--- src/rtl/instr_sequencer.sv ---
// Multi-cycle fetch/decode/execute sequencer for the 16-bit nandgame CPU; owns A, D, PC, IR and MDR.
// Optional jump-to-self halt detection is enabled by defining INSTR_SEQ_HALT_DETECT_EN.
module instr_sequencer #(
    parameter logic [15:0] RESET_PC = 16'h0000
) (
    input  logic        clk,
    input  logic        rst,
    input  logic        run,
    output logic        rom_req,
    output logic [15:0] rom_addr,
    input  logic        rom_ack,
    input  logic [15:0] rom_data,
    output logic        ram_rd,
    output logic        ram_wr,
    output logic [15:0] ram_addr,
    output logic [15:0] ram_wdata,
    input  logic        ram_ack,
    input  logic [15:0] ram_rdata,
    output logic [15:0] ih_I,
    output logic [15:0] ih_A,
    output logic [15:0] ih_D,
    output logic [15:0] ih_addr_A,
    input  logic [15:0] ih_R,
    input  logic        ih_a,
    input  logic        ih_d,
    input  logic        ih_addr_a,
    input  logic        ih_j,
    output logic [15:0] pc,
    output logic        halted
);

    typedef enum logic [2:0] {
        ST_FETCH  = 3'd0,
        ST_DECODE = 3'd1,
        ST_MEMRD  = 3'd2,
        ST_EXEC   = 3'd3,
        ST_MEMWR  = 3'd4,
        ST_COMMIT = 3'd5,
        ST_HALT   = 3'd6
    } state_t;

    state_t      state_r;
    state_t      state_next_s;
    logic [15:0] pc_r;
    logic [15:0] a_r;
    logic [15:0] d_r;
    logic [15:0] ir_r;
    logic [15:0] mdr_r;
    logic [15:0] rq_r;
    logic        wa_r;
    logic        wd_r;
    logic        jq_r;

    // A stays constant across MEMRD/MEMWR, so the RAM address can follow A directly.
    assign rom_addr  = pc_r;
    assign ram_addr  = a_r;
    assign ram_wdata = rq_r;
    assign ih_I      = ir_r;
    assign ih_A      = a_r;
    assign ih_D      = d_r;
    assign ih_addr_A = mdr_r;
    assign pc        = pc_r;

`ifdef INSTR_SEQ_HALT_DETECT_EN
    assign halted = (state_r == ST_HALT);
`else
    assign halted = 1'b0;
`endif

    // Next-state and handshake request decode.
    always_comb begin
        state_next_s = state_r;
        rom_req      = 1'b0;
        ram_rd       = 1'b0;
        ram_wr       = 1'b0;
        case (state_r)
            ST_FETCH: begin
                rom_req = run;
                if (run && rom_ack) begin
                    state_next_s = ST_DECODE;
                end else begin
                    state_next_s = ST_FETCH;
                end
            end
            ST_DECODE: begin
                if (!ir_r[15]) begin
                    state_next_s = ST_FETCH;
                end else if (ir_r[12]) begin
                    state_next_s = ST_MEMRD;
                end else begin
                    state_next_s = ST_EXEC;
                end
            end
            ST_MEMRD: begin
                ram_rd = 1'b1;
                if (ram_ack) begin
                    state_next_s = ST_EXEC;
                end else begin
                    state_next_s = ST_MEMRD;
                end
            end
            ST_EXEC: begin
                if (ih_addr_a) begin
                    state_next_s = ST_MEMWR;
                end else begin
                    state_next_s = ST_COMMIT;
                end
            end
            ST_MEMWR: begin
                ram_wr = 1'b1;
                if (ram_ack) begin
                    state_next_s = ST_COMMIT;
                end else begin
                    state_next_s = ST_MEMWR;
                end
            end
            ST_COMMIT: begin
`ifdef INSTR_SEQ_HALT_DETECT_EN
                if (jq_r && (a_r == pc_r)) begin
                    state_next_s = ST_HALT;
                end else begin
                    state_next_s = ST_FETCH;
                end
`else
                state_next_s = ST_FETCH;
`endif
            end
`ifdef INSTR_SEQ_HALT_DETECT_EN
            ST_HALT: begin
                state_next_s = ST_HALT;
            end
`endif
            default: begin
                state_next_s = ST_FETCH;
            end
        endcase
    end

    // State register.
    always_ff @(posedge clk) begin
        if (rst) begin
            state_r <= ST_FETCH;
        end else begin
            state_r <= state_next_s;
        end
    end

    // Architectural and handler-result registers; COMMIT uses the pre-instruction A for the jump.
    always_ff @(posedge clk) begin
        if (rst) begin
            pc_r  <= RESET_PC;
            a_r   <= 16'h0000;
            d_r   <= 16'h0000;
            ir_r  <= 16'h0000;
            mdr_r <= 16'h0000;
            rq_r  <= 16'h0000;
            wa_r  <= 1'b0;
            wd_r  <= 1'b0;
            jq_r  <= 1'b0;
        end else begin
            case (state_r)
                ST_FETCH: begin
                    if (run && rom_ack) begin
                        ir_r <= rom_data;
                    end
                end
                ST_DECODE: begin
                    if (!ir_r[15]) begin
                        a_r  <= ir_r;
                        pc_r <= pc_r + 16'd1;
                    end else if (!ir_r[12]) begin
                        mdr_r <= 16'h0000;
                    end
                end
                ST_MEMRD: begin
                    if (ram_ack) begin
                        mdr_r <= ram_rdata;
                    end
                end
                ST_EXEC: begin
                    rq_r <= ih_R;
                    wa_r <= ih_a;
                    wd_r <= ih_d;
                    jq_r <= ih_j;
                end
                ST_COMMIT: begin
                    pc_r <= jq_r ? a_r : (pc_r + 16'd1);
                    if (wa_r) begin
                        a_r <= rq_r;
                    end
                    if (wd_r) begin
                        d_r <= rq_r;
                    end
                end
                default: begin
                end
            endcase
        end
    end

endmodule

--- config.mk ---
export PLATFORM = ihp-sg13g2
export DESIGN_NAME = instr_sequencer
export DESIGN_NICKNAME = d
export VERILOG_FILES = /design/src/rtl/instr_sequencer.sv
export SDC_FILE = /design/constraint.sdc
export NUM_CORES = 1
export LEC_CHECK = 0
export BUFFER_PORTS_ARGS = -buffer_cell sg13g2_buf_1
export CORE_MARGIN = 35
export CORE_UTILIZATION = 47
export DETAILED_ROUTE_END_ITERATION = 10
export MAX_ROUTING_LAYER = Metal4
export PLACE_DENSITY = 0.78
export REMOVE_ABC_BUFFERS = 1
export SYNTH_ARGS = -nofsm -noshare
export SYNTH_HDL_FRONTEND = slang
export SYNTH_SLANG_ARGS = --single-unit
--- constraint.sdc ---
create_clock -name clk -period 1.08 [get_ports clk]
set_input_delay 0.054 -clock clk [delete_from_list [all_inputs] [get_ports clk]]
set_output_delay 0.054 -clock clk [all_outputs]
set_load 0.01 [all_outputs]
# Yosys cells after proc, flatten, opt, wreduce, memory -nomap -nowiden
# Index checks and enable logic that the tools add are counted.
dict set report op_classes {
  add_sub_neg 1
  eq_ne 10
  muxes 20
  reduce_logical 9
}
# operator n
set op_table {}
lappend op_table {{$mux 16} 7}
lappend op_table {{$pmux 16 s2} 3}
lappend op_table {{$add 16x1->16 const B} 1}
lappend op_table {{$pmux 3 s5} 1}
lappend op_table {{$ne 2x2->1 const B} 5}
lappend op_table {{$mux 1} 8}
lappend op_table {{$eq 3x2->1 const B} 2}
lappend op_table {{$eq 3x3->1 const B} 2}
lappend op_table {{$reduce_and 2->1} 3}
lappend op_table {{$reduce_and 4->1} 1}
lappend op_table {{$reduce_bool 2->1} 2}
lappend op_table {{$eq 3x1->1 const B} 1}
lappend op_table {{$logic_not 3->1} 1}
lappend op_table {{$reduce_and 3->1} 1}
lappend op_table {{$mux 2} 1}
lappend op_table {{$logic_and 1x1->1} 1}
dict set report totals {
  register_bits 102
  input_bits 57
  out_inout_bits 132
  elab_cells 50
}

# Longest topological paths before layout
# Gate-level depths: netlist of run 1.
dict set report depth {
  ltp_word 3
  ltp_mapped 9
  depth_no_buf 5
}

# Worst setup path before layout of run 1
# OpenSTA, ideal clock, no wires.
dict set report synth_timing {
  path_kind {flip-flop to flip-flop}
  from {reg pc_r[0] (netlist: pc[0])}
  to {reg pc_r[12] (netlist: pc[12])}
  arrival_time_ns 0.998
  path_slack_ns -0.034
  path_stages_with_launch 7
  path_buffers 1
  period_less_slack_ns 1.114
  cell_sequence {dfrbpq_1 nand3_1 nor3_2 buf_8 nand4_1 nor4_1 or3_1}
}
dict set report synth_via {
  elab_chain_len 3
  word_cells_on_any_way 4
  classes_between {add/sub: 1; mux: 3}
}
# element line_no
set synth_rtl {}
lappend synth_rtl {{from (decl)} 44} ;# logic [15:0] pc_r;
lappend synth_rtl {{from (signal assigned)} 170} ;# pc_r <= pc_r + 16'd1;
lappend synth_rtl {{from (signal assigned)} 187} ;# pc_r <= jq_r ? a_r : (pc_r + 16'd1);
lappend synth_rtl {{$add 16x1->16 (*)} {170, 187}}
lappend synth_rtl {{$mux 16 (on tied branches)} {187, 168}}
lappend synth_rtl {{$pmux 16 s2 (*)} 161} ;# case (state_r)
# Mark *: on every way between the ends. The rest lies on a longest branch, timed or not. The select of a mux whose other input is x is not followed.
# A chain may end at the register's enable or synchronous reset.

# Worst setup path after layout of run 1
dict set report layout_timing {
  from {reg state_r[0]}
  to {reg ir_r[0] (netlist: ih_I[0])}
}
dict set report layout_via {
  elab_chain_len 2
}
# element line_no
set layout_rtl {}
lappend layout_rtl {{from (decl)} 42} ;# state_t state_r;
lappend layout_rtl {{from (signal assigned)} 144} ;# state_r <= state_next_s;
lappend layout_rtl {{$logic_not 3->1} 161}
lappend layout_rtl {{$reduce_and 2->1 (no source line)} --}
lappend layout_rtl {{to (signal assigned)} 164} ;# ir_r <= rom_data;
lappend layout_rtl {{to (decl)} 47} ;# logic [15:0] ir_r;
# Every way passes these cells.

==> results of run 1 <==
[worst register-to-register path: stages (launching register included)]
cell and delay, ps:
sg13g2_dfrbpq_2 190, sg13g2_buf_1 80, sg13g2_or2_1 130, sg13g2_nor3_2 130, sg13g2_buf_2 130, sg13g2_nand2_2 130
sg13g2_buf_8 130, sg13g2_nand2_2 50, sg13g2_a21oi_2 50
[cells in the final DEF (no fill, tap or decap), types with 3 or more instances in the layout]
| cell type | synthesis | layout |
|---|---|---|
| sg13g2_nor2b_2 | 1 | 4 |
| sg13g2_nor3_2 | 1 | 18 |
| sg13g2_buf_1 | 51 | 257 |
| sg13g2_nor3_1 | 23 | 6 |
| sg13g2_nand2_1 | 132 | 94 |
| sg13g2_dfrbpq_1 | 102 | 99 |
| sg13g2_nand3_1 | 27 | 27 |
| sg13g2_buf_8 | 9 | 31 |
| sg13g2_nand4_1 | 4 | 4 |
| sg13g2_and4_1 | 3 | 3 |
| sg13g2_dfrbpq_2 | 0 | 3 |
| sg13g2_buf_2 | 12 | 22 |
| sg13g2_buf_16 | 0 | 17 |
| sg13g2_a21oi_1 | 82 | 49 |
| sg13g2_nor2_1 | 41 | 22 |
| sg13g2_inv_1 | 7 | 17 |
| sg13g2_nand2b_1 | 3 | 3 |
| sg13g2_tiehi | 1 | 102 |
| sg13g2_mux2_1 | 20 | 20 |
| sg13g2_and2_2 | 0 | 5 |
| sg13g2_buf_4 | 4 | 5 |
| sg13g2_a21o_1 | 6 | 4 |
| sg13g2_a22oi_1 | 8 | 8 |
| sg13g2_a21oi_2 | 2 | 35 |
| sg13g2_nand2_2 | 4 | 42 |
| sg13g2_or2_1 | 4 | 3 |
| sg13g2_dlygate4sd3_1 | 0 | 51 |
| sg13g2_or3_1 | 6 | 6 |
| sg13g2_o21ai_1 | 9 | 9 |
| sg13g2_nor2_2 | 0 | 19 |
[power by group]
group          switching [mW]  internal (mW)  total [mW]
registers              0.0515           5.21        5.26
logic                   0.364          0.332       0.697
clock network            1.12           2.24        3.37
[flip-flops by register name (all words and copies together) (netlist names), 3 cells and up]
register,cells
pc,16
ih_A,16
ram_wdata,16
ih_D,16
ih_I,16
state_r,3
ih_addr_A,16
[metal layers]
| layer | global-route usage, % | up-vias | share of wire, % |
|---|---|---|---|
| Metal1 | - | 2736 | - |
| Metal2 | 23.4 | 2689 | 57 |
| Metal3 | 11.0 | 305 | 37 |
| Metal4 | 0.250 | 0 | 6.2 |
| Metal5 | - | - | 0 |
[area by class of cell]
cell class | instances | area (um2) | area share [%]
sequential | 102 | 5000 | 34.5
multi-input combinational | 397 | 4160 | 28.8
timing repair buffer | 366 | 3720 | 25.7
clock buffer | 17 | 749 | 5.18
tie | 103 | 748 | 5.16
clock inverter | 10 | 54.4 | 0.376
inverter | 7 | 38.1 | 0.263
[worst max-delay path by stage]
stage | start | end | slack, ps | cells after the start
6_report | state_r[0]$_SDFF_PP0_ | ih_I[0]$_SDFFE_PP0P_ | -80 | 8
5_1_grt | state_r[0]$_SDFF_PP0_ | ih_I[8]$_SDFFE_PP0P_ | -130 | 7
4_1_cts | state_r[0]$_SDFF_PP0_ | ih_addr_A[3]$_SDFFE_PP0P_ | 0.8 | 6
3_5_place_dp | state_r[1]$_SDFF_PP0_ | ih_addr_A[14]$_SDFFE_PP0P_ | -90 | 5
3_3_place_gp | state_r[0]$_SDFF_PP0_ | pc[0]$_SDFFE_PP0P_ | -10 | 7
2_1_floorplan | state_r[0]$_SDFF_PP0_ | pc[10]$_SDFFE_PP0P_ | -190 | 5
[per-stage QoR]
step	setup TNS (ps)	hold slack (ps)	area, um2	util, %	power, mW
after floorplan	-2990	107	9400	-	5.47
after global placement	-21.1	221	11700	61.2	5.72
after detailed placement	-2090	226	11700	61.2	5.74
after CTS	0	33.7	13600	70.7	9.23
after global routing	-4680	56.2	14500	75.4	9.57
final	-1420	60.3	14500	75.4	9.33
[repair_timing]
action / CTS / global route
cloned: 0 / 0
setup endpoints to repair: 65 / 92
setup buffers: 15 / 19
resized for setup: 22 / 142
pin swaps: 13 / 75
hold buffers: 51 / 0
hold endpoints to repair: 51 / 0
[synthesized netlist by cell type]
cell,count
sg13g2_nand2_1,132
sg13g2_dfrbpq_1,102
sg13g2_a21oi_1,82
sg13g2_buf_1,51
sg13g2_nor2_1,41
sg13g2_nand3_1,27
sg13g2_nor3_1,23
sg13g2_mux2_1,20
sg13g2_buf_2,12
sg13g2_buf_8,9
sg13g2_o21ai_1,9
sg13g2_a22oi_1,8
sg13g2_and2_1,7
sg13g2_inv_1,7
sg13g2_a21o_1,6
sg13g2_or3_1,6
sg13g2_nor2b_1,5
sg13g2_buf_4,4
sg13g2_nand2_2,4
sg13g2_nand4_1,4
sg13g2_or2_1,4
sg13g2_and4_1,3
sg13g2_nand2b_1,3
sg13g2_a21oi_2,2
sg13g2_a221oi_1,2
sg13g2_and3_1,2
sg13g2_nand3b_1,2
sg13g2_nand2b_2,1
sg13g2_nor2b_2,1
sg13g2_nor3_2,1
sg13g2_nor4_1,1
sg13g2_tiehi,1
sg13g2_tielo,1
sg13g2_xnor2_1,1
[cell families after synthesis]
family	share of synthesized area, %
AOI/OAI and AO/OA	11.1
and+or+nand+nor	23.3
xor gates and xnor gates	0.154
other	0.154
muxes	3.85
DFF	53.1
buffers and inverters	8.36
==> impl_results.html, run 1 <==
<table>
<tr><th>Metric</th><th>Value</th></tr>
<tr><th colspan="2">Floorplan</th></tr>
<tr><td>Number of tapcells</td><td>0</td></tr>
<tr><td>Initial Utilization</td><td>slightly below 50%</td></tr>
<tr><td>Die boundary width</td><td>roughly 210 um</td></tr>
<tr><td>Num rows</td><td>36</td></tr>
<tr><td>DIE AREA</td><td>between 40000 and 50000 um2</td></tr>
<tr><td>Number of primary I/O pins</td><td>around 190</td></tr>
<tr><td>CORE AREA</td><td>slightly below 20000 um2</td></tr>
<tr><td>Chip height</td><td>around 210 um</td></tr>
<tr><th colspan="2">Layout</th></tr>
<tr><td>Antenna diode instance count</td><td>0</td></tr>
<tr><td>Share of cells above drive strength 1</td><td>about a fifth</td></tr>
<tr><td>Number of standard cells in the layout, taps in and fillers out</td><td>roughly 1000</td></tr>
<tr><td>Number of filler instances in the final layout</td><td>759</td></tr>
<tr><td>Area growth from synthesis to layout</td><td>53.8%</td></tr>
<tr><td>Nets</td><td>1051</td></tr>
<tr><th colspan="2">Logic synthesis</th></tr>
<tr><td>Total of warnings raised by yosys</td><td>1</td></tr>
<tr><td>Syn Area/Cell</td><td>approximately 16 um2</td></tr>
<tr><td>FF+latch count, synth</td><td>a little over 100</td></tr>
<tr><td>Cell types with the largest area share after synthesis</td><td>sg13g2_dfrbpq_1, sg13g2_nand2_1, sg13g2_a21oi_1, sg13g2_buf_1, sg13g2_mux2_1</td></tr>
<tr><td>Synth area leader</td><td>sg13g2_dfrbpq_1</td></tr>
<tr><td>Yosys top cell area share</td><td>53.1%</td></tr>
<tr><td>Total standard cell area after synthesis</td><td>approximately 9400 um2</td></tr>
<tr><td>Synth cell types</td><td>34</td></tr>
<tr><td>Part of the Yosys area used for sequential elements</td><td>between 50% and 60%</td></tr>
<tr><td>Count of mapped cells out of synthesis</td><td>between 500 and 600</td></tr>
<tr><th colspan="2">Route</th></tr>
<tr><td>Length of routed Metal3 wiring</td><td>about 11000 um</td></tr>
<tr><td>Sum of Metal4 wire segment lengths after detailed routing</td><td>roughly 1900 um</td></tr>
<tr><td>Wire length the detailed router placed on Metal2</td><td>roughly 18000 um</td></tr>
<tr><td>Routed wire length</td><td>between 30000 and 40000 um</td></tr>
<tr><td>Number of detailed-route iterations in the first pass</td><td>5</td></tr>
<tr><td>Via density per instance</td><td>around 5.7</td></tr>
<tr><td>Total number of vias</td><td>5730</td></tr>
<tr><td>Starting DRC count in detailed routing</td><td>675</td></tr>
<tr><td>Routed wirelength normalized by instance count</td><td>between 30 and 40 um</td></tr>
<tr><td># DRC</td><td>0</td></tr>
<tr><td>Antenna-violating nets left</td><td>0</td></tr>
<tr><th colspan="2">Setup path</th></tr>
<tr><td>Worst Path Max Fanout</td><td>7</td></tr>
<tr><td>Largest delay share family, worst path</td><td>simple AND/OR/NAND/NOR gates</td></tr>
<tr><td>Crit path buf inv count</td><td>3</td></tr>
<tr><td>Capturing point of the worst reg2reg path</td><td>ih_I[0]$_SDFFE_PP0P_</td></tr>
<tr><td>Register-to-register path setup slack</td><td>-80 ps</td></tr>
<tr><td>Arrival time of data at the critical path endpoint</td><td>~1300 ps</td></tr>
<tr><td>Critical Path, Cell by Cell</td><td>buf_1 -&gt; or2_1 -&gt; nor3_2 -&gt; buf_2 -&gt; nand2_2 -&gt; buf_8 -&gt; nand2_2 -&gt; a21oi_2</td></tr>
<tr><td>Worst reg2reg path startpoint</td><td>state_r[0]$_SDFF_PP0_</td></tr>
<tr><td>Worst reg2reg path depth</td><td>8</td></tr>
<tr><td>Nature of the critical path startpoint</td><td>flop</td></tr>
<tr><td>Cell repeated most along the worst path</td><td>sg13g2_nand2_2</td></tr>
<tr><td>Slowest cell delay on critical path</td><td>roughly 190 ps</td></tr>
<tr><td>Type of the setup path with the least slack</td><td>flop to flop</td></tr>
<tr><td>Cell with the largest stage delay on the worst path</td><td>sg13g2_dfrbpq_2</td></tr>
<tr><td>Sort of element at the end of the critical path</td><td>flop</td></tr>
<tr><td>Data required time at the worst endpoint</td><td>roughly 1300 ps</td></tr>
<tr><th colspan="2">Timing</th></tr>
<tr><td>Pins over their fanout limit</td><td>1</td></tr>
<tr><td>Max-slew violation count</td><td>0</td></tr>
<tr><td>RSZ-0062 raised after global routing</td><td>yes</td></tr>
<tr><td>Time the final worst path needs with I/O delays and setup</td><td>between 1000 and 1500 ps</td></tr>
<tr><td>Worst Clk Skew</td><td>just under 6 ps</td></tr>
<tr><td>Worst Max-Slew Pin Slew</td><td>222 ps</td></tr>
<tr><td>Final setup vio count</td><td>36</td></tr>
<tr><td>Final hold viol count</td><td>0</td></tr>
<tr><td>Maximum clock frequency</td><td>864 MHz</td></tr>
<tr><td>Share of the clock period used by the worst path</td><td>107%</td></tr>
<tr><td>Max-slew headroom</td><td>slightly above 90%</td></tr>
<tr><td>Setup ws final</td><td>-77.0 ps</td></tr>
<tr><th colspan="2">Placement</th></tr>
<tr><td>Post-detail-place hpwl</td><td>about 22000 um</td></tr>
<tr><td>Gp weighted congestion</td><td>0.701</td></tr>
<tr><td>Number of I/O port buffers</td><td>187</td></tr>
<tr><td>Setup Slack @ Placement</td><td>-94.1 ps</td></tr>
<tr><td>Placed cell count</td><td>890</td></tr>
<tr><th colspan="2">Global route</th></tr>
<tr><td>Pin count of the biggest net entering global routing</td><td>17</td></tr>
<tr><td>Number of antenna violations at the first check in global routing</td><td>0</td></tr>
<tr><td>Vias in the first global route</td><td>approximately 5400</td></tr>
<tr><td>Total gr overflow</td><td>0</td></tr>
<tr><td>Overall Global Routing Usage</td><td>11.5%</td></tr>
<tr><td>First-pass GRT wire length</td><td>41800 um</td></tr>
<tr><th colspan="2">Min path</th></tr>
<tr><td>Count of cells along the worst hold path</td><td>4</td></tr>
<tr><td>Min-Delay Endpoint</td><td>state_r[0]$_SDFF_PP0_</td></tr>
<tr><td>Path class of the lowest-slack min-delay path</td><td>input port to flop</td></tr>
<tr><td>Critical hold path startpoint</td><td>ih_addr_a</td></tr>
<tr><th colspan="2">Clock tree</th></tr>
<tr><td>Clock Tree Root</td><td>sg13g2_buf_8</td></tr>
<tr><td>H-tree depth</td><td>4</td></tr>
<tr><td>Clock buffers created by TritonCTS</td><td>17</td></tr>
<tr><td>Total clock sinks</td><td>102</td></tr>
<tr><td>Clock Path Buffers</td><td>2</td></tr>
<tr><td>Later-pin clock latency in the skew report</td><td>~300 ps</td></tr>
<tr><td>TritonCTS clock tree</td><td>done</td></tr>
<tr><td>Clock transition at the registers of the reported paths</td><td>approximately 30 ps</td></tr>
<tr><th colspan="2">Run status</th></tr>
<tr><td>Result of the run</td><td>complete, but fails checks</td></tr>
<tr><td>Violations in the final reports</td><td>max-fanout violations, negative setup slack</td></tr>
<tr><th colspan="2">Job</th></tr>
<tr><td>Number of max-capacitance violations reported</td><td>0</td></tr>
<tr><th colspan="2">Power</th></tr>
<tr><td>Power per cell area</td><td>approximately 640 nW/um2</td></tr>
<tr><td>Worst-case vdd ir drop</td><td>11.0 mV</td></tr>
<tr><td>Total leakage power</td><td>around 420 nW</td></tr>
</table>
(Power assumes the default switching activity.)
==> inputs of run 2 (changes only) <==
--- a/config.mk
+++ b/config.mk
@@ -15,3 +15,4 @@
 export SYNTH_ARGS = -nofsm -noshare
 export SYNTH_HDL_FRONTEND = slang
 export SYNTH_SLANG_ARGS = --single-unit
+export TNS_END_PERCENT = 50
==> run 2 against run 1 <==
The run still ends with max-fanout violations, negative setup slack unresolved. Worst hold slack got worse by 1.1 ps. Sequential share of layout area rose by 0.54 points. Via count shrank 0.58%. Sequential cell count unchanged. Largest cell class unchanged. Largest power group unchanged.
==> impl_results.html, run 2 (synthesis results as in run 1) <==
<table>
<tr><th>Metric</th><th>Value</th></tr>
<tr><th colspan="2">Route</th></tr>
<tr><td>Routed wire length</td><td>30100 um</td></tr>
<tr><td>Total number of vias</td><td>between 5000 and 6000</td></tr>
<tr><td># DRC</td><td>0</td></tr>
<tr><td>Number of detailed-route iterations in the first pass</td><td>5</td></tr>
<tr><td>Starting DRC count in detailed routing</td><td>509</td></tr>
<tr><td>Routed wirelength normalized by instance count</td><td>roughly 30 um</td></tr>
<tr><td>Via density per instance</td><td>around 5.7</td></tr>
<tr><td>Antenna-violating nets left</td><td>0</td></tr>
<tr><th colspan="2">Timing</th></tr>
<tr><td>Max-slew headroom</td><td>between 90% and 100%</td></tr>
<tr><td>Time the final worst path needs with I/O delays and setup</td><td>~1100 ps</td></tr>
<tr><td>RSZ-0062 raised after global routing</td><td>yes</td></tr>
<tr><td>Final setup vio count</td><td>36</td></tr>
<tr><td>Worst Clk Skew</td><td>~3.2 ps</td></tr>
<tr><td>Share of the clock period used by the worst path</td><td>106%</td></tr>
<tr><td>Setup TNS</td><td>-1210 ps</td></tr>
<tr><td>Pins over their fanout limit</td><td>1</td></tr>
<tr><td>Final hold viol count</td><td>0</td></tr>
<tr><td>Setup ws final</td><td>-66.0 ps</td></tr>
<tr><td>Max-slew violation count</td><td>0</td></tr>
<tr><td>Maximum clock frequency</td><td>873 MHz</td></tr>
<tr><td>Worst Max-Slew Pin Slew</td><td>roughly 200 ps</td></tr>
<tr><th colspan="2">Floorplan</th></tr>
<tr><td>Die boundary width</td><td>about 210 um</td></tr>
<tr><td>Initial Utilization</td><td>49.0%</td></tr>
<tr><td>CORE AREA</td><td>between 15000 and 20000 um2</td></tr>
<tr><td>Number of primary I/O pins</td><td>between 150 and 200</td></tr>
<tr><td>Chip height</td><td>212 um</td></tr>
<tr><td>Number of tapcells</td><td>0</td></tr>
<tr><td>Num rows</td><td>36</td></tr>
<tr><td>DIE AREA</td><td>~45000 um2</td></tr>
<tr><th colspan="2">Placement</th></tr>
<tr><td>Setup Slack @ Placement</td><td>-94.1 ps</td></tr>
<tr><td>Post-detail-place hpwl</td><td>about 22000 um</td></tr>
<tr><td>Gp weighted congestion</td><td>around 0.70</td></tr>
<tr><td>Number of I/O port buffers</td><td>approximately 190</td></tr>
<tr><td>Placed cell count</td><td>890</td></tr>
<tr><th colspan="2">Layout</th></tr>
<tr><td>Number of standard cells in the layout, taps in and fillers out</td><td>around 1000</td></tr>
<tr><td>Final cell utilization of the core</td><td>74.2%</td></tr>
<tr><td>Number of filler instances in the final layout</td><td>slightly below 800</td></tr>
<tr><td>Nets</td><td>around 1000</td></tr>
<tr><td>Most frequent cells in the layout</td><td>sg13g2_buf_1, sg13g2_nand2_1, sg13g2_tiehi</td></tr>
<tr><td>Area growth from synthesis to layout</td><td>51.4%</td></tr>
<tr><td>Antenna diode instance count</td><td>0</td></tr>
<tr><td>Share of cells above drive strength 1</td><td>between 10% and 20%</td></tr>
<tr><td>Most frequent standard cell in the layout excluding fill and tap cells</td><td>sg13g2_buf_1</td></tr>
<tr><th colspan="2">Power</th></tr>
<tr><td>Power share of the clock group</td><td>36.3%</td></tr>
<tr><td>Gate power share</td><td>between 7 and 8%</td></tr>
<tr><td>Power per cell area</td><td>between 600 and 700 nW/um2</td></tr>
<tr><td>Total leakage power</td><td>430 nW</td></tr>
<tr><td>Share of total power in sequential cells</td><td>56.4%</td></tr>
<tr><td>Worst-case vdd ir drop</td><td>around 13 mV</td></tr>
<tr><td>Fraction of power spent switching nets</td><td>16.5%</td></tr>
<tr><td>Internal power component</td><td>7.78 mW</td></tr>
<tr><td>Net switching power</td><td>around 1.5 mW</td></tr>
<tr><th colspan="2">Run status</th></tr>
<tr><td>Violations in the final reports</td><td>max-fanout violations, negative setup slack</td></tr>
<tr><td>Result of the run</td><td>complete, but fails checks</td></tr>
<tr><th colspan="2">Clock tree</th></tr>
<tr><td>Later-pin clock latency in the skew report</td><td>300 ps</td></tr>
<tr><td>TritonCTS clock tree</td><td>done</td></tr>
<tr><td>Total clock sinks</td><td>between 100 and 150</td></tr>
<tr><td>H-tree depth</td><td>4</td></tr>
<tr><td>Clock buffers created by TritonCTS</td><td>17</td></tr>
<tr><td>Clock Tree Root</td><td>sg13g2_buf_8</td></tr>
<tr><td>Clock Path Buffers</td><td>2</td></tr>
<tr><td>Clock transition at the registers of the reported paths</td><td>about 30 ps</td></tr>
<tr><th colspan="2">Setup path</th></tr>
<tr><td>Cell with the largest stage delay on the worst path</td><td>sg13g2_dfrbpq_2</td></tr>
<tr><td>Nature of the critical path startpoint</td><td>flop</td></tr>
<tr><td>Critical Path, Cell by Cell</td><td>buf_1 -&gt; or2_1 -&gt; nor3_2 -&gt; buf_2 -&gt; nand2_2 -&gt; buf_8 -&gt; nand2_2 -&gt; a21oi_2</td></tr>
<tr><td>Type of the setup path with the least slack</td><td>flop to flop</td></tr>
<tr><td>Slowest cell delay on critical path</td><td>200 ps</td></tr>
<tr><td>Sort of element at the end of the critical path</td><td>flop</td></tr>
<tr><td>Worst Path Max Fanout</td><td>7</td></tr>
<tr><td>Cell repeated most along the worst path</td><td>sg13g2_nand2_2</td></tr>
<tr><td>Arrival time of data at the critical path endpoint</td><td>~1300 ps</td></tr>
<tr><td>Data required time at the worst endpoint</td><td>1250 ps</td></tr>
<tr><th colspan="2">Job</th></tr>
<tr><td>Number of max-capacitance violations reported</td><td>0</td></tr>
<tr><th colspan="2">Global route</th></tr>
<tr><td>Vias in the first global route</td><td>roughly 5400</td></tr>
<tr><td>Pin count of the biggest net entering global routing</td><td>17</td></tr>
<tr><td>First-pass GRT wire length</td><td>~42000 um</td></tr>
<tr><td>Overall Global Routing Usage</td><td>a little under an eighth</td></tr>
<tr><td>Number of antenna violations at the first check in global routing</td><td>0</td></tr>
<tr><td>Total gr overflow</td><td>0</td></tr>
<tr><th colspan="2">Min path</th></tr>
<tr><td>Path class of the lowest-slack min-delay path</td><td>input port to flop</td></tr>
</table>
-- run 2: layout make-up --
| type | count | area [um2] | share of cell area, % |
|---|---|---|---|
| clock buffer | 17 | 749 | 5.26 |
| clock inverter | 10 | 54.4 | 0.382 |
| inverter | 7 | 38.1 | 0.267 |
| multi-input combinational | 397 | 3990 | 28.0 |
| sequential | 102 | 5000 | 35.1 |
| tie | 103 | 748 | 5.24 |
| timing repair buffer | 360 | 3680 | 25.8 |
-- run 2: worst paths after layout --
kind	from	to	slack (ps)	depth (start not counted)
worst max-delay path	state_r[0]$_SDFF_PP0_	ih_I[0]$_SDFFE_PP0P_	-70	8
worst min-delay path	ih_addr_a	state_r[0]$_SDFF_PP0_	60	4
worst max register to register	state_r[0]$_SDFF_PP0_	ih_I[0]$_SDFFE_PP0P_	-70	8
worst min register to register	ih_addr_A[14]$_SDFFE_PP0P_	ih_addr_A[14]$_SDFFE_PP0P_	300	2
-- run 2: per-stage QoR --
step	instance area, um2	total power [mW]	hold slack, ps
5_1_grt	14300	9.57	54.5
3_5_place_dp	11700	5.74	226
6_report	14300	9.32	59.2
2_1_floorplan	9400	5.47	107
3_3_place_gp	11700	5.72	221
4_1_cts	13600	9.23	33.7
-- run 2: timing repair --
item | 4_1_cts | 5_1_grt
setup buffers | 15 | 13
pin swaps | 13 | 69
hold buffers | 51 | 0
hold endpoints to repair | 51 | 0
setup endpoints to repair | 65 | 92
gates resized for setup | 22 | 102
cloned | 0 | 0
-- run 2: routing by layer --
layer	wire [um]	vias up	GRT usage (%)	share of wire, %
Metal3	11100	280	11.0	37
Metal2	17100	2693	23.4	57
Metal4	1840	0	0.250	6.1
Metal5	0	-	-	0
Metal1	-	2724	-	-
-- run 2: power groups by stage --
stage               sequential (mW)  combinational, mW  clock (mW)
CTS                            5.26              0.565        3.41
global placement               5.30              0.423           0
detailed placement             5.30              0.435           0
global route                   5.27              0.732        3.57
floorplan                      5.32              0.153           0
finish                         5.26              0.678        3.38
-- run 2: worst max-delay path, delay by kind of cell (launching register included) --
family / cells / cell delay (ps)
and+or+nand+nor: 4 / 440
DFF: 1 / 200
buffers and inverters: 3 / 340
AOI/OAI and AO/OA: 1 / 50
==> inputs of run 3 (changes only) <==
--- a/config.mk
+++ b/config.mk
@@ -10,7 +10,7 @@
 export CORE_UTILIZATION = 47
 export DETAILED_ROUTE_END_ITERATION = 10
 export MAX_ROUTING_LAYER = Metal4
-export PLACE_DENSITY = 0.78
+export PLACE_DENSITY = 0.8
 export REMOVE_ABC_BUFFERS = 1
 export SYNTH_ARGS = -nofsm -noshare
 export SYNTH_HDL_FRONTEND = slang
==> run 3 against run 2 <==
The flow still finishes with violations (max-fanout violations, negative setup slack). Cell count decreased by 0.80%. Core utilization shrank 0.26 points. Fmax up 4.1%. Combinational power is 3.4% lower. Count of clock-buffer cells in the layout did not move. Sequential share of layout area is 0.11 points higher. Critical path depth is 1 higher. Largest cell class unchanged.
==> impl_results.html, run 3 (synthesis results as in run 1) <==
<table>
<tr><th>Metric</th><th>Value</th></tr>
<tr><th colspan="2">Placement</th></tr>
<tr><td>Gp weighted congestion</td><td>slightly above 0.7</td></tr>
<tr><td>Placed cell count</td><td>886</td></tr>
<tr><td>Number of I/O port buffers</td><td>approximately 190</td></tr>
<tr><td>Post-detail-place hpwl</td><td>~21000 um</td></tr>
<tr><th colspan="2">Floorplan</th></tr>
<tr><td>Die boundary width</td><td>around 210 um</td></tr>
<tr><td>CORE AREA</td><td>around 19000 um2</td></tr>
<tr><td>DIE AREA</td><td>~45000 um2</td></tr>
<tr><td>Number of tapcells</td><td>0</td></tr>
<tr><td>Num rows</td><td>36</td></tr>
<tr><td>Initial Utilization</td><td>roughly 50%</td></tr>
<tr><td>Number of primary I/O pins</td><td>between 150 and 200</td></tr>
<tr><td>Chip height</td><td>about 210 um</td></tr>
<tr><th colspan="2">Timing</th></tr>
<tr><td>Setup ws final</td><td>-20.7 ps</td></tr>
<tr><td>Max-slew headroom</td><td>roughly nine tenths</td></tr>
<tr><td>Smallest hold slack</td><td>85.3 ps</td></tr>
<tr><td>Share of the clock period used by the worst path</td><td>102%</td></tr>
<tr><td>RSZ-0062 raised after global routing</td><td>yes</td></tr>
<tr><td>Final hold viol count</td><td>0</td></tr>
<tr><td>Final setup vio count</td><td>3</td></tr>
<tr><td>Max-slew violation count</td><td>0</td></tr>
<tr><td>Worst Clk Skew</td><td>14.2 ps</td></tr>
<tr><td>Worst Max-Slew Pin Slew</td><td>221 ps</td></tr>
<tr><td>Maximum clock frequency</td><td>between 900 and 1000 MHz</td></tr>
<tr><td>Time the final worst path needs with I/O delays and setup</td><td>1100 ps</td></tr>
<tr><td>Pins over their fanout limit</td><td>1</td></tr>
<tr><th colspan="2">Power</th></tr>
<tr><td>Worst-case vdd ir drop</td><td>around 21 mV</td></tr>
<tr><td>Total leakage power</td><td>433 nW</td></tr>
<tr><td>Power per cell area</td><td>roughly 650 nW/um2</td></tr>
<tr><th colspan="2">Setup path</th></tr>
<tr><td>Critical Path, Cell by Cell</td><td>nor2b_2 -&gt; buf_8 -&gt; and2_1 -&gt; buf_2 -&gt; nand2_2 -&gt; buf_8 -&gt; buf_8 -&gt; nand2_2 -&gt; a21oi_2</td></tr>
<tr><td>Sort of element at the end of the critical path</td><td>flop</td></tr>
<tr><td>Type of the setup path with the least slack</td><td>flop to flop</td></tr>
<tr><td>Cell repeated most along the worst path</td><td>sg13g2_buf_8</td></tr>
<tr><td>Worst reg2reg path depth</td><td>9</td></tr>
<tr><td>Cell with the largest stage delay on the worst path</td><td>sg13g2_dfrbpq_1</td></tr>
<tr><td>Arrival time of data at the critical path endpoint</td><td>roughly 1300 ps</td></tr>
<tr><td>Slowest cell delay on critical path</td><td>between 150 and 200 ps</td></tr>
<tr><td>Nature of the critical path startpoint</td><td>flop</td></tr>
<tr><td>Worst Path Max Fanout</td><td>8</td></tr>
<tr><td>Data required time at the worst endpoint</td><td>between 1000 and 1500 ps</td></tr>
<tr><th colspan="2">Route</th></tr>
<tr><td>Total number of vias</td><td>approximately 5300</td></tr>
<tr><td>Number of detailed-route iterations in the first pass</td><td>5</td></tr>
<tr><td>Via density per instance</td><td>around 5.4</td></tr>
<tr><td>Starting DRC count in detailed routing</td><td>roughly 460</td></tr>
<tr><td># DRC</td><td>0</td></tr>
<tr><td>Routed wirelength normalized by instance count</td><td>between 20 and 30 um</td></tr>
<tr><td>Routed wire length</td><td>between 20000 and 30000 um</td></tr>
<tr><td>Antenna-violating nets left</td><td>0</td></tr>
<tr><th colspan="2">Layout</th></tr>
<tr><td>Number of filler instances in the final layout</td><td>a little under 800</td></tr>
<tr><td>Share of cells above drive strength 1</td><td>between 10% and 20%</td></tr>
<tr><td>Number of standard cells in the layout, taps in and fillers out</td><td>988</td></tr>
<tr><td>Nets</td><td>1037</td></tr>
<tr><td>Most frequent standard cell in the layout excluding fill and tap cells</td><td>sg13g2_buf_1</td></tr>
<tr><td>Area growth from synthesis to layout</td><td>50.9%</td></tr>
<tr><td>Antenna diode instance count</td><td>0</td></tr>
<tr><td>Total area of sequential cells</td><td>5000 um2</td></tr>
<tr><td>Multi-input combinational cell area</td><td>about 4000 um2</td></tr>
<tr><td>Most frequent cells in the layout</td><td>sg13g2_buf_1, sg13g2_tiehi, sg13g2_dfrbpq_1</td></tr>
<tr><th colspan="2">Run status</th></tr>
<tr><td>Violations in the final reports</td><td>max-fanout violations, negative setup slack</td></tr>
<tr><td>Result of the run</td><td>complete, but fails checks</td></tr>
<tr><th colspan="2">Clock tree</th></tr>
<tr><td>H-tree depth</td><td>4</td></tr>
<tr><td>Clock buffers created by TritonCTS</td><td>17</td></tr>
<tr><td>TritonCTS clock tree</td><td>done</td></tr>
<tr><td>Clock Tree Root</td><td>sg13g2_buf_8</td></tr>
<tr><td>Total clock sinks</td><td>between 100 and 150</td></tr>
<tr><td>Clock transition at the registers of the reported paths</td><td>30 ps</td></tr>
<tr><td>Clock Path Buffers</td><td>2</td></tr>
<tr><td>Later-pin clock latency in the skew report</td><td>300 ps</td></tr>
<tr><th colspan="2">Global route</th></tr>
<tr><td>Number of antenna violations at the first check in global routing</td><td>0</td></tr>
<tr><td>Total gr overflow</td><td>0</td></tr>
<tr><td>Overall Global Routing Usage</td><td>between 10% and 20%</td></tr>
<tr><td>First-pass GRT wire length</td><td>between 40000 and 50000 um</td></tr>
<tr><td>Vias in the first global route</td><td>slightly above 5000</td></tr>
<tr><td>Pin count of the biggest net entering global routing</td><td>17</td></tr>
<tr><th colspan="2">Job</th></tr>
<tr><td>Number of max-capacitance violations reported</td><td>0</td></tr>
<tr><th colspan="2">Min path</th></tr>
<tr><td>Path class of the lowest-slack min-delay path</td><td>input port to flop</td></tr>
<tr><td>Count of cells along the worst hold path</td><td>4</td></tr>
</table>
[run 3: repair_timing]
item,CTS,global route
gates cloned,0,0
setup buffers,6,18
hold buffers,51,0
endpoints found under the setup margin,39,93
resized for setup,12,122
hold endpoints to repair,51,0
pin swaps,1,60
[run 3: per-layer routing]
metal	routed length, um	GRT usage, %	vias to the layer above
Metal5	0	-	-
Metal4	1750	0.288	0
Metal2	15900	21.8	2408
Metal1	-	-	2706
Metal3	10700	11.0	191
[run 3: worst paths after layout]
check	from	slack, ps	end
worst min-delay path	ih_addr_a	90	state_r[0]$_SDFF_PP0_
worst max-delay path	state_r[0]$_SDFF_PP0_	-20	ih_D[15]$_SDFFE_PP0P_
worst min register to register	ih_D[1]$_SDFFE_PP0P_	300	ih_D[1]$_SDFFE_PP0P_
worst max register to register	state_r[0]$_SDFF_PP0_	-20	ih_D[15]$_SDFFE_PP0P_
[run 3: final cells by class]
cell class / count / area share [%]
clock buffer: 17 / 5.27
clock inverter: 10 / 0.383
inverter: 7 / 0.268
multi-input combinational: 397 / 28.0
sequential: 102 / 35.2
tie: 103 / 5.26
timing repair buffer: 352 / 25.6
[run 3: power breakdown]
group          internal (mW)  total [mW]  switching [mW]
combinational          0.319       0.655           0.336
clock                   2.24        3.38            1.14
sequential              5.21        5.26          0.0463
[run 3: critical path: cells and delay by family, from the launching register on]
kind            cells  cell delay [ps]
buf+inv             4              400
simple gates        4              360
flops               1              180
compound gates      1               40
[run 3: metrics by stage]
stage / TNS [ps] / worst slack, ps / total power, mW / utilization [%] / instance area, um2
after detailed placement: -119 / -38.0 / 5.73 / 60.8 / 11700
final: -36.6 / -20.7 / 9.29 / 74.0 / 14200
after global placement: -23.5 / -23.5 / 5.72 / 60.8 / 11700
after global routing: -2400 / -94.9 / 9.54 / 74.0 / 14200
after CTS: -71.6 / -18.5 / 9.23 / 69.8 / 13400
after floorplan: -2990 / -192 / 5.47 / - / 9400
